--- config.mk ---
export PLATFORM = ihp-sg13g2
export DESIGN_NAME = pri_grant_ctrl8
export DESIGN_NICKNAME = d
export VERILOG_FILES = /design/src/rtl/pri_grant_ctrl8.sv
export SDC_FILE = /design/constraint.sdc
export NUM_CORES = 1
export LEC_CHECK = 0
export BUFFER_PORTS_ARGS = -buffer_cell sg13g2_buf_2
export CAP_MARGIN = 20
export CELL_PAD_IN_SITES_DETAIL_PLACEMENT = 0
export CELL_PAD_IN_SITES_GLOBAL_PLACEMENT = 1
export CORE_MARGIN = 20
export CORE_UTILIZATION = 43
export CTS_CLUSTER_SIZE = 5
export DETAILED_ROUTE_END_ITERATION = 12
export PLACE_DENSITY_LB_ADDON = 0.1
export SLEW_MARGIN = 30
export SYNTH_ARGS = -nofsm -noshare
export SYNTH_HDL_FRONTEND = slang
export SYNTH_SLANG_ARGS = --single-unit
--- constraint.sdc ---
create_clock -name iClk -period 1.7 [get_ports iClk]
set_input_delay 0.425 -clock iClk [delete_from_list [all_inputs] [get_ports iClk]]
set_output_delay 0.425 -clock iClk [all_outputs]
set_load 0.02 [all_outputs]
--- src/rtl/pri_grant_ctrl8.sv ---
// Purpose : eight-channel priority grant controller; latches active-low requests,
//           grants the highest-numbered eligible channel (ch7 highest) until ack/timeout.
// Latency : request sampled at edge N -> grant registered at edge N+1; 2 dead cycles between grants.
// Backpr. : new grants are held off by iEI=1 or an active grant; pending requests stay latched.
//
// Ports:
//   iClk, iRst_n       clock, asynchronous active-low reset
//   iReq[7:0]          per-channel request, active-low
//   iEI                enable in, active-low (1 blocks new grants)
//   iMask[7:0]         per-channel exclusion, active-high
//   iAck               owner done pulse, active-high, honoured only while granted
//   oGnt[7:0]/oCode    one-hot grant and index of the granted channel
//   oValid             grant valid
//   oTimeout           one-cycle pulse on forced release
//   oEO                enable out, active-low: 0 when enabled, idle and nothing eligible
module pri_grant_ctrl8 #(
  parameter int TIMEOUT = 200,
  parameter int TO_W    = 8
) (
  input  logic       iClk,
  input  logic       iRst_n,
  input  logic [7:0] iReq,
  input  logic       iEI,
  input  logic [7:0] iMask,
  input  logic       iAck,
  output logic [7:0] oGnt,
  output logic [2:0] oCode,
  output logic       oValid,
  output logic       oTimeout,
  output logic       oEO
);

  typedef enum logic [1:0] {
    ST_IDLE    = 2'd0,
    ST_GRANT   = 2'd1,
    ST_RELEASE = 2'd2
  } state_t;

  localparam logic [TO_W-1:0] LP_CNT_LAST = TO_W'(TIMEOUT - 1);

  state_t          r_state;
  logic [7:0]      r_pend;
  logic [TO_W-1:0] r_cnt;

  logic [7:0]      w_elig;
  logic [2:0]      w_win;
  logic            w_rel;
  logic [7:0]      w_clr;

  assign w_elig = r_pend & ~iMask;

  // Ascending scan: the last eligible index seen is the highest, so ch7 wins.
  always_comb begin
    w_win = 3'd0;
    for (int k = 0; k < 8; k++) begin
      if (w_elig[k]) begin
        w_win = 3'(k);
      end
    end
  end

  // Release on ack or on the last counted cycle of the grant.
  assign w_rel = (r_state == ST_GRANT) && (iAck || (r_cnt == LP_CNT_LAST));
  assign w_clr = w_rel ? (8'd1 << oCode) : 8'd0;

  assign oEO = ~(~iEI && (r_state == ST_IDLE) && (w_elig == 8'd0));

  // Clear of the released channel dominates a request still held low in that cycle.
  always_ff @(posedge iClk or negedge iRst_n) begin
    if (!iRst_n) begin
      r_pend <= 8'd0;
    end else begin
      r_pend <= (r_pend | ~iReq) & ~w_clr;
    end
  end

  always_ff @(posedge iClk or negedge iRst_n) begin
    if (!iRst_n) begin
      r_state  <= ST_IDLE;
      r_cnt    <= '0;
      oGnt     <= 8'd0;
      oCode    <= 3'd0;
      oValid   <= 1'b0;
      oTimeout <= 1'b0;
    end else begin
      oTimeout <= 1'b0;
      case (r_state)
        ST_IDLE: begin
          if (!iEI && (w_elig != 8'd0)) begin
            r_state <= ST_GRANT;
            oCode   <= w_win;
            oGnt    <= 8'd1 << w_win;
            oValid  <= 1'b1;
            r_cnt   <= '0;
          end
        end
        ST_GRANT: begin
          r_cnt <= r_cnt + 1'b1;
          if (iAck) begin
            r_state <= ST_RELEASE;
            oGnt    <= 8'd0;
            oValid  <= 1'b0;
          end else if (r_cnt == LP_CNT_LAST) begin
            // Ack on the expiry cycle takes the branch above, so no pulse then.
            r_state  <= ST_RELEASE;
            oGnt     <= 8'd0;
            oValid   <= 1'b0;
            oTimeout <= 1'b1;
          end
        end
        ST_RELEASE: begin
          r_state <= ST_IDLE;
        end
        default: begin
          r_state <= ST_IDLE;
        end
      endcase
    end
  end

endmodule

==> reports/metrics.yaml, run 1 <==
drive_above_1_share_pct: 23.83
initial_core_util_pct: 46.82
die_height_um: 118.0
via_per_inst: 5.819
rsz0062_at_grt: "no"
synthesis.area_um2: 2615
root_buffer: "buf_4"
ctsResizeCount: 0
setup_viol: 0
internal-power_mw: 1.543
io_pins: 34
layout_common_cells: "33 x buf_2, 31 x dfrbpq_1, 17 x nor2_1"
place.gp.congestion: 0.5004
nNetsFinal: 214
end_kind: "output port"
critical_path_class: "in -> out"
grt_max_degree: 9
fmax_mhz: 650.7
arrival_ns: 1.11
fin_skew_ns: 0.004662
tightest_slew_ns: 0.2841
synth_top_area_share_pct: 58.09
cellPowerDensity_nw_per_um2: 641.2
status: "finished, final reports clean"
cts_buffer_depth: 2
grt-ovfl-total: 0
hp-class: "reg -> reg"
hold_violations: 0
drtPass1Iterations: 4
clk_latency_ns: 0.22
synth_cell_types: 21
final_common_cell: "buf_2"
clkPwrFrac_pct: 17.8
drv_fanout: 0
areaGrowthSynthToFinish_pct: 18.88
cpMostUsedCell: "buf_2"
crit_required_ns: 1.27
syn_inst: 142
cts_sinks: 31
final.setup.tns_ns: 0
grt_pass1_vias: 1199
cts_tree: "built"
comb_power_share_pct: 20.0
ys_seq_area_share_pct: 58.09
drt_iter0_markers: 63
slew_viol_final: 0
cp_slowest_cell: "nand4_1"
cp_cell_sequence: "buf_2 > nand2b_2 > nand4_1 > nor2_1 > nand2_1 > buf_2"
ctsHoldBuffers: 0
path_max_fanout: 5
synthTopCellsByArea: "dfrbpq_1 58%, mux2_1 6.2%, nor2_1 4.7%, a22oi_1 3.7%, inv_1 2.9%"
final_antenna_net_count: 0
cts_buffers: 9
antenna_found_initial: 0
slew_headroom_pct: 88.67
h-tree-depth: 3
drt-wirelength-per-cell_um: 24.39
die_w_um: 118.0
p_leak_nw: 169.1
clk_pin_slew_ns: 0.03
layoutNonFillerInstCount: 193
vdd_ir_drop_max_v: 0.005920
drv_cap: 0
p_seq_share_pct: 62.2
drc: 0
wl_um: 4707
avgSynthCellArea_um2: 18.41
cts_setup_buffers: 0
swShare_pct: 22.58
ys_warn_count: 1
coreArea_um2: 5585
gr-usage-all-layers_pct: 5.082
cpPeakStageDelay_ns: 0.18
period_share_pct: 90.40
die_area_um2: 13920
p_switching_uw: 450.0
dpl.hpwl_um: 3812
ys.flop_type: "dfrbpq_1"
fp-row-count: 19
port_buffers: 33
via_count: 1123
tap_cells: 0
dpl.cell_count: 183
worst_setup_path_start_kind: "input pin"
synth_nets: 162
ys_seq_elements: 31
num_antenna_cells: 0
layout_min_cycle_time_ns: 1.537
grt_pass1_wl_um: 7545
synth_top_area_cell: "dfrbpq_1"
-- through the flow --
stage	util (%)	instance area [um^2]	power, mW	hold slack (ns)	worst slack, ns
finish	55.65	3108	1.993	0.3003	0.1632
global route	55.65	3108	2.091	0.3235	0.04431
CTS	55.65	3108	2.011	0.3054	0.1598
detailed placement	53.22	2972	1.654	0.2943	0.1776
global placement	53.22	2972	1.643	0.2858	0.1751
floorplan	-	2615	1.494	0.2709	0.3376
-- cell usage after synthesis (3+ instances only) --
cell       n
a21o_1     4
o21ai_1    8
nand2b_1   8
dfrbpq_1  31
xor2_1     3
nand2_1    5
nand3_1    6
inv_1     14
and2_1     3
nand4_1    5
nor2b_1    5
nand2b_2   3
a22oi_1    9
nor3_1     5
nor2_1    17
mux2_1     9
-- kinds of logic after synthesis --
family / count (synthesis) / synth area share, %
buffers and inverters: 14 / 2.915
multiplexers: 9 / 6.246
AND/OR/NAND/NOR: 62 / 21.52
XOR/XNOR: 5 / 2.776
flip-flops: 31 / 58.09
AO/OA/AOI/OAI: 21 / 8.454
-- sequential cells by signal, summed over array words and instances (netlist names) --
register  count
r_state       2
oTimeout      1
r_cnt         8
r_pend        8
oGnt          8
oValid        1
oCode         3
-- area by class of cell --
type	count	area (um^2)
multi-input combinational	97	1020
clock buffer	9	130.6
fill	319	2477
sequential	31	1519
inverter	14	76.20
timing repair buffer	41	357.4
clock inverter	1	5.443
-- worst paths after layout --
path / startpoint / slack (ns) / depth (start not counted) / endpoint
setup / recovery: iMask[6] / 0.16 / 6 / oEO
min in group asynchronous: iRst_n / 0.44 / 1 / oCode[2]
setup reg to reg: r_cnt[1] / 0.40 / 5 / oGnt[4]
max in group asynchronous: iRst_n / 0.95 / 2 / r_pend[0]
hold / removal: oGnt[7] / 0.30 / 2 / oGnt[7]
hold reg to reg: oGnt[7] / 0.30 / 2 / oGnt[7]
-- critical path: cells and delay by family --
kind | cells | cell delay, ns
and+or+nand+nor | 4 | 0.52
buffers and inverters | 2 | 0.16
-- power by group through the flow --
stage	sequential (mW)	combinational (mW)	clock, mW
detailed placement	1.25	0.404	0
global route	1.25	0.444	0.393
floorplan	1.27	0.222	0
global placement	1.24	0.399	0
CTS	1.24	0.406	0.365
finish	1.24	0.398	0.355
-- routing by layer --
layer   wire length (um)  vias up  GRT usage (%)  part of all wire [%]
Metal5                 0        -              0                     0
Metal4                59        0              0                   1.3
Metal2              2264      494          11.88                    48
Metal1                 -      616              -                     -
Metal3              2383       13          8.806                    51
Note: power is estimated with default switching activity, not from simulation.
==> run 2: changes to the inputs <==
--- a/config.mk
+++ b/config.mk
@@ -14,7 +14,9 @@
 export CTS_CLUSTER_SIZE = 5
 export DETAILED_ROUTE_END_ITERATION = 12
 export PLACE_DENSITY_LB_ADDON = 0.1
+export SKIP_CTS_REPAIR_TIMING = 1
 export SLEW_MARGIN = 30
 export SYNTH_ARGS = -nofsm -noshare
 export SYNTH_HDL_FRONTEND = slang
 export SYNTH_SLANG_ARGS = --single-unit
+export TNS_END_PERCENT = 1
==> constraint.sdc (replaced) <==
create_clock -name iClk -period 1.7 [get_ports iClk]
set_input_delay 0.34 -clock iClk [delete_from_list [all_inputs] [get_ports iClk]]
set_output_delay 0.34 -clock iClk [all_outputs]
set_load 0.02 [all_outputs]
==> run 2 against run 1 <==
- fmax up 13%
- core utilization down 0.097 points
- first-iteration DRC count down 16%
- design area down 0.18%
- global-route usage unchanged
- worst setup slack better by 0.17 ns
==> reports/metrics.yaml, run 2 (synthesis results as in run 1) <==
arrival_ns: 1.02  # was 1.11 ns
place.gp.congestion: 0.5036  # was 0.5004
worst_setup_path_start_kind: "input pin"  # unchanged
layoutNonFillerInstCount: 192  # was 193
initial_core_util_pct: 46.82  # unchanged
design_area_um2: 3103  # was 3108 um^2
drt-wirelength-per-cell_um: 24.23  # was 24.39 um
cp_cell_sequence: "buf_2 > nand2b_2 > nand4_1 > nor2_1 > nand2_1 > buf_2"  # unchanged
pre_cts_ws_ns: 0.3484  # was 0.1776 ns
dpl.cell_count: 182  # was 183
grt_pass1_wl_um: 7380  # was 7545 um
io_pins: 34  # unchanged
tightest_slew_ns: 0.3138  # was 0.2841 ns
path_buf_inv: 2  # unchanged
hp-class: "in -> reg"  # was reg -> reg
layout_common_cells: "34 x buf_2, 31 x dfrbpq_1, 17 x nor2_1"  # was 33 x buf_2, 31 x dfrbpq_1, 17 x nor2_1
antenna_found_initial: 0  # unchanged
p_switching_uw: 450.5  # was 450.0 uW
final_antenna_net_count: 0  # unchanged
timing.hold.ws_ns: 0.2649  # was 0.3003 ns
clkPwrFrac_pct: 18.0  # was 17.8%
port_buffers: 33  # unchanged
multiInputGateArea_um2: 1020  # unchanged
coreArea_um2: 5585  # unchanged
crit_required_ns: 1.36  # was 1.27 ns
grt_max_degree: 9  # unchanged
gr-usage-all-layers_pct: 5.082  # unchanged
end_kind: "output port"  # unchanged
drt_iter0_markers: 53  # was 63
nNetsFinal: 213  # was 214
slew_viol_final: 0  # unchanged
swShare_pct: 22.60  # was 22.58%
cts_buffer_depth: 2  # unchanged
period_share_pct: 80.22  # was 90.40%
die_area_um2: 13920  # unchanged
post_dp_cell_area_um2: 2967  # was 2972 um^2
clk_pin_slew_ns: 0.04  # was 0.03 ns
regArea_um2: 1519  # unchanged
final.setup.tns_ns: 0  # unchanged
via_per_inst: 5.635  # was 5.819
hold_violations: 0  # unchanged
drv_cap: 0  # unchanged
cts_sinks: 31  # unchanged
areaGrowthSynthToFinish_pct: 18.67  # was 18.88%
root_buffer: "buf_4"  # unchanged
p_seq_share_pct: 62.2  # about the same
status: "finished, final reports clean"  # unchanged
path_delay_family: "simple AND/OR/NAND/NOR gates"  # unchanged
clk_latency_ns: 0.22  # about the same
fp-row-count: 19  # unchanged
cpPeakStageDelay_ns: 0.17  # was 0.18 ns
postLayoutCoreUtil_pct: 55.56  # was 55.65%
drtPass1Iterations: 4  # unchanged
path_max_fanout: 5  # unchanged
wl_um: 4652  # was 4707 um
die_height_um: 118.0  # unchanged
top_regs: "oGnt x8, r_cnt x8, r_pend x8"  # unchanged
cts_tree: "built"  # unchanged
n_fill_cell: 331  # was 319
fin_skew_ns: 0.002916  # was 0.004662 ns
drv_fanout: 0  # unchanged
rsz0062_at_grt: "no"  # unchanged
finalPower_mw: 1.993  # about the same
setup_viol: 0  # unchanged
drive_above_1_share_pct: 24.48  # was 23.83%
cpMostUsedCell: "buf_2"  # unchanged
via_count: 1082  # was 1123
tap_cells: 0  # unchanged
cp_slowest_cell: "nand4_1"  # unchanged
comb_power_share_pct: 19.8  # was 20.0%
fin_ws_ns: 0.3363  # was 0.1632 ns
internal-power_mw: 1.542  # was 1.543 mW
critical_path_class: "in -> out"  # unchanged
dpl.hpwl_um: 3728  # was 3812 um
die_w_um: 118.0  # unchanged
cts_buffers: 9  # unchanged
grt-ovfl-total: 0  # unchanged
p_leak_nw: 167.5  # was 169.1 nW
grt_pass1_vias: 1188  # was 1199
layout_min_cycle_time_ns: 1.364  # was 1.537 ns
vdd_ir_drop_max_v: 0.01560  # was 0.005920 V
final_common_cell: "buf_2"  # unchanged
fmax_mhz: 733.3  # was 650.7 MHz
slew_headroom_pct: 87.49  # was 88.67%
cellPowerDensity_nw_per_um2: 642.4  # was 641.2 nW/um^2
num_antenna_cells: 0  # unchanged
h-tree-depth: 3  # unchanged
drc: 0  # unchanged
-- run 2: layout make-up --
type | instances | share of cell area (%)
repair buffers | 40 | 11.35
clock inverters | 1 | 0.1754
inverters | 14 | 2.456
clock buffers | 9 | 4.211
multi-input cells | 97 | 32.87
flip-flops and latches | 31 | 48.95
-- run 2: final timing paths --
| kind | start | to | slack [ns] | cells past startpoint |
|---|---|---|---|---|
| setup / recovery | iMask[6] | oEO | 0.34 | 6 |
| hold / removal | iReq[5] | r_pend[5] | 0.26 | 2 |
| setup reg to reg | r_cnt[3] | oGnt[5] | 0.37 | 5 |
| hold reg to reg | r_cnt[7] | r_cnt[7] | 0.31 | 1 |
| max in group asynchronous | iRst_n | r_cnt[7] | 0.95 | 3 |
| min in group asynchronous | iRst_n | oValid | 0.38 | 1 |
-- run 2: power groups by stage --
stage               logic [mW]  clock network [mW]  registers (mW)
floorplan                0.222                   0            1.27
global placement         0.399                   0            1.25
detailed placement       0.400                   0            1.25
CTS                      0.403               0.367            1.24
global route             0.439               0.396            1.25
finish                   0.396               0.358            1.24
-- run 2: worst register-to-register path, stage by stage (launching register included) --
cell and delay [ns]:
dfrbpq_1 0.22, nand2b_1 0.11, nor4_1 0.27, o21ai_1 0.26
nand2_2 0.17, mux2_1 0.19
-- run 2: layer usage --
layer / global-route usage (%) / up-vias / wire length, um
Metal5: 0 / - / 0
Metal4: 0 / 0 / 34
Metal3: 9.063 / 6 / 2382
Metal2: 11.54 / 464 / 2234
Metal1: - / 612 / -
==> run 3: changes to the inputs <==
--- a/config.mk
+++ b/config.mk
@@ -10,7 +10,7 @@
 export CELL_PAD_IN_SITES_DETAIL_PLACEMENT = 0
 export CELL_PAD_IN_SITES_GLOBAL_PLACEMENT = 1
 export CORE_MARGIN = 20
-export CORE_UTILIZATION = 43
+export CORE_UTILIZATION = 39
 export CTS_CLUSTER_SIZE = 5
 export DETAILED_ROUTE_END_ITERATION = 12
 export PLACE_DENSITY_LB_ADDON = 0.1
==> constraint.sdc (replaced) <==
create_clock -name iClk -period 1.2 [get_ports iClk]
set_input_delay 0.24 -clock iClk [delete_from_list [all_inputs] [get_ports iClk]]
set_output_delay 0.24 -clock iClk [all_outputs]
set_load 0.02 [all_outputs]
==> run 3 against run 2 <==
- the flow now finishes with violations (setup timing)
- largest power group unchanged
- non-clock buffer count increased by 18
- critical path depth decreased by 1
- highest routed layer unchanged
- first-iteration DRC count increased by 26%
- worst setup slack got worse by 0.37 ns
- sequential power increased by 42%
- via count increased by 11%
- worst hold slack got worse by 0.10 ns
==> reports/metrics.yaml, run 3 (synthesis results as in run 1) <==
port_buffers: 33  # unchanged
tap_cells: 0  # unchanged
hp-start: "iReq[0]"  # was iReq[5]
via_count: 1205  # was 1082
critical_path_class: "reg -> out"  # was in -> out
fin_ws_ns: -0.03262  # was 0.3363 ns
drt-wirelength-per-cell_um: 24.21  # was 24.23 um
wl_um: 5085  # was 4652 um
dpl.hpwl_um: 4011  # was 3728 um
final_common_cell: "buf_2"  # unchanged
layout_common_cells: "34 x buf_2, 30 x dfrbpq_1, 23 x buf_1"  # was 34 x buf_2, 31 x dfrbpq_1, 17 x nor2_1
use_metal3_pct: 8.940  # was 9.063%
root_buffer: "buf_4"  # unchanged
areaGrowthSynthToFinish_pct: 24.91  # was 18.67%
timing.rr.end: "oGnt[4]"  # was oGnt[5]
hp-class: "in -> reg"  # unchanged
end_kind: "output port"  # unchanged
gr-usage-all-layers_pct: 5.153  # was 5.082%
cellPowerDensity_nw_per_um2: 882.2  # was 642.4 nW/um^2
setup_viol: 1  # was 0
wl_metal4_um: 99  # was 34 um
rsz0062_at_grt: "yes"  # was no
grt_busiest_layer: "Metal2"  # unchanged
failed_checks: "setup timing"
drtPass1Iterations: 4  # unchanged
postLayoutCoreUtil_pct: 52.94  # was 55.56%
status: "finished with violations"  # was finished, final reports clean
place.gp.congestion: 0.5108  # was 0.5036
die_area_um2: 14850  # was 13920 um^2
initial_core_util_pct: 42.38  # was 46.82%
period_share_pct: 102.7
cts_tree: "built"  # unchanged
pre_cts_ws_ns: -0.005648  # was 0.3484 ns
finalPower_mw: 2.881  # was 1.993 mW
layout_min_cycle_time_ns: 1.233
die_height_um: 121.9  # was 118.0 um
antenna_found_initial: 0  # unchanged
die_w_um: 121.9  # was 118.0 um
drt_iter0_markers: 67  # was 53
drive_above_1_share_pct: 25.24  # was 24.48%
slew_headroom_pct: 88.66  # was 87.49%
hold_end: "r_pend[0]"  # was r_pend[5]
reg2reg_slack_ns: 0.05  # was 0.37 ns
fmax_mhz: 811.3
drv_cap: 0  # unchanged
hold_depth: 2  # unchanged
final.setup.tns_ns: -0.03262  # was 0 ns
path_max_fanout: 3  # was 5
grt-ovfl-total: 0  # unchanged
cts_buffer_depth: 2  # unchanged
slew_viol_final: 0  # unchanged
fp-row-count: 20  # was 19
vdd_ir_drop_max_v: 0.01320  # was 0.01560 V
h-tree-depth: 3  # unchanged
clk_pin_slew_ns: 0.04  # about the same
drv_fanout: 0  # unchanged
num_antenna_cells: 0  # unchanged
tightest_slew_ns: 0.2845  # was 0.3138 ns
coreArea_um2: 6169  # was 5585 um^2
fin_skew_ns: 0.005311  # was 0.002916 ns
use_metal2_pct: 11.81  # was 11.54%
via_per_inst: 5.738  # was 5.635
final_antenna_net_count: 0  # unchanged
metal4_usage_pct: 0.1952  # was 0%
arrival_ns: 0.99  # was 1.02 ns
io_pins: 34  # unchanged
ff2ff_path_depth: 6  # was 5
drc: 0  # unchanged
clk_latency_ns: 0.22  # about the same
grt_pass1_wl_um: 7711  # was 7380 um
wl_metal2_um: 2429  # was 2234 um
cts_sinks: 31  # unchanged
grt_pass1_vias: 1293  # was 1188
dr_wl_metal3_um: 2556  # was 2382 um
cts_buffers: 9  # unchanged
hold_violations: 0  # unchanged
crit-reg2reg-launch: "r_cnt[1]"  # was r_cnt[3]
crit_required_ns: 0.96  # was 1.36 ns
grt_max_degree: 9  # unchanged
nNetsFinal: 231  # was 213
top_regs: "oGnt x8, r_cnt x8, r_pend x8"  # unchanged
worst_setup_path_start_kind: "flop"  # was input pin
p_leak_nw: 192.1  # was 167.5 nW
-- run 3: final cells by class --
| class | instances | area [um^2] |
|---|---|---|
| fillers | 377 | 2903 |
| flip-flops and latches | 31 | 1520 |
| multi-input cells | 97 | 1034 |
| repair buffers | 58 | 499.0 |
| clock buffers | 9 | 130.6 |
| inverters | 14 | 76.20 |
| clock inverters | 1 | 5.443 |
-- run 3: how the worst max path moves through the flow --
| stage | start | endpoint | slack (ns) | depth (start not counted) |
|---|---|---|---|---|
| after floorplan | iMask[6] | oGnt[1] | 0.02 | 5 |
| after global placement | iMask[7] | oGnt[1] | 0.01 | 6 |
| after detailed placement | iMask[7] | oGnt[1] | -0.006 | 6 |
| after CTS | r_pend[2] | oEO | -0.07 | 5 |
| after global routing | r_pend[7] | oEO | -0.13 | 5 |
| final | r_pend[7] | oEO | -0.03 | 5 |
-- run 3: worst max-delay path, cell delays in order, from the launching register on --
cell	delay (ns)
dfrbpq_1	0.18
nand2b_1	0.05
nand4_1	0.21
nor2_2	0.15
nand2_2	0.08
buf_8	0.10
-- run 3: stage by stage --
step | instances | instance area (um^2) | hold WS (ns)
after floorplan | 142 | 2615 | 0.2709
after global placement | 195 | 3061 | 0.2903
after detailed placement | 195 | 3061 | 0.2962
after CTS | 205 | 3197 | 0.1512
after global routing | 210 | 3266 | 0.1367
final | 210 | 3266 | 0.1617
-- run 3: report_power, final --
part	switching, mW	internal, mW
logic	0.322	0.288
clock network	0.234	0.276
registers	0.112	1.65
total	0.668	2.21
-- run 3: metal layers --
metal,part of all wire (%),vias up
Metal1,-,649
Metal3,50,17
Metal2,48,539
Metal5,0,-
Metal4,1.9,0
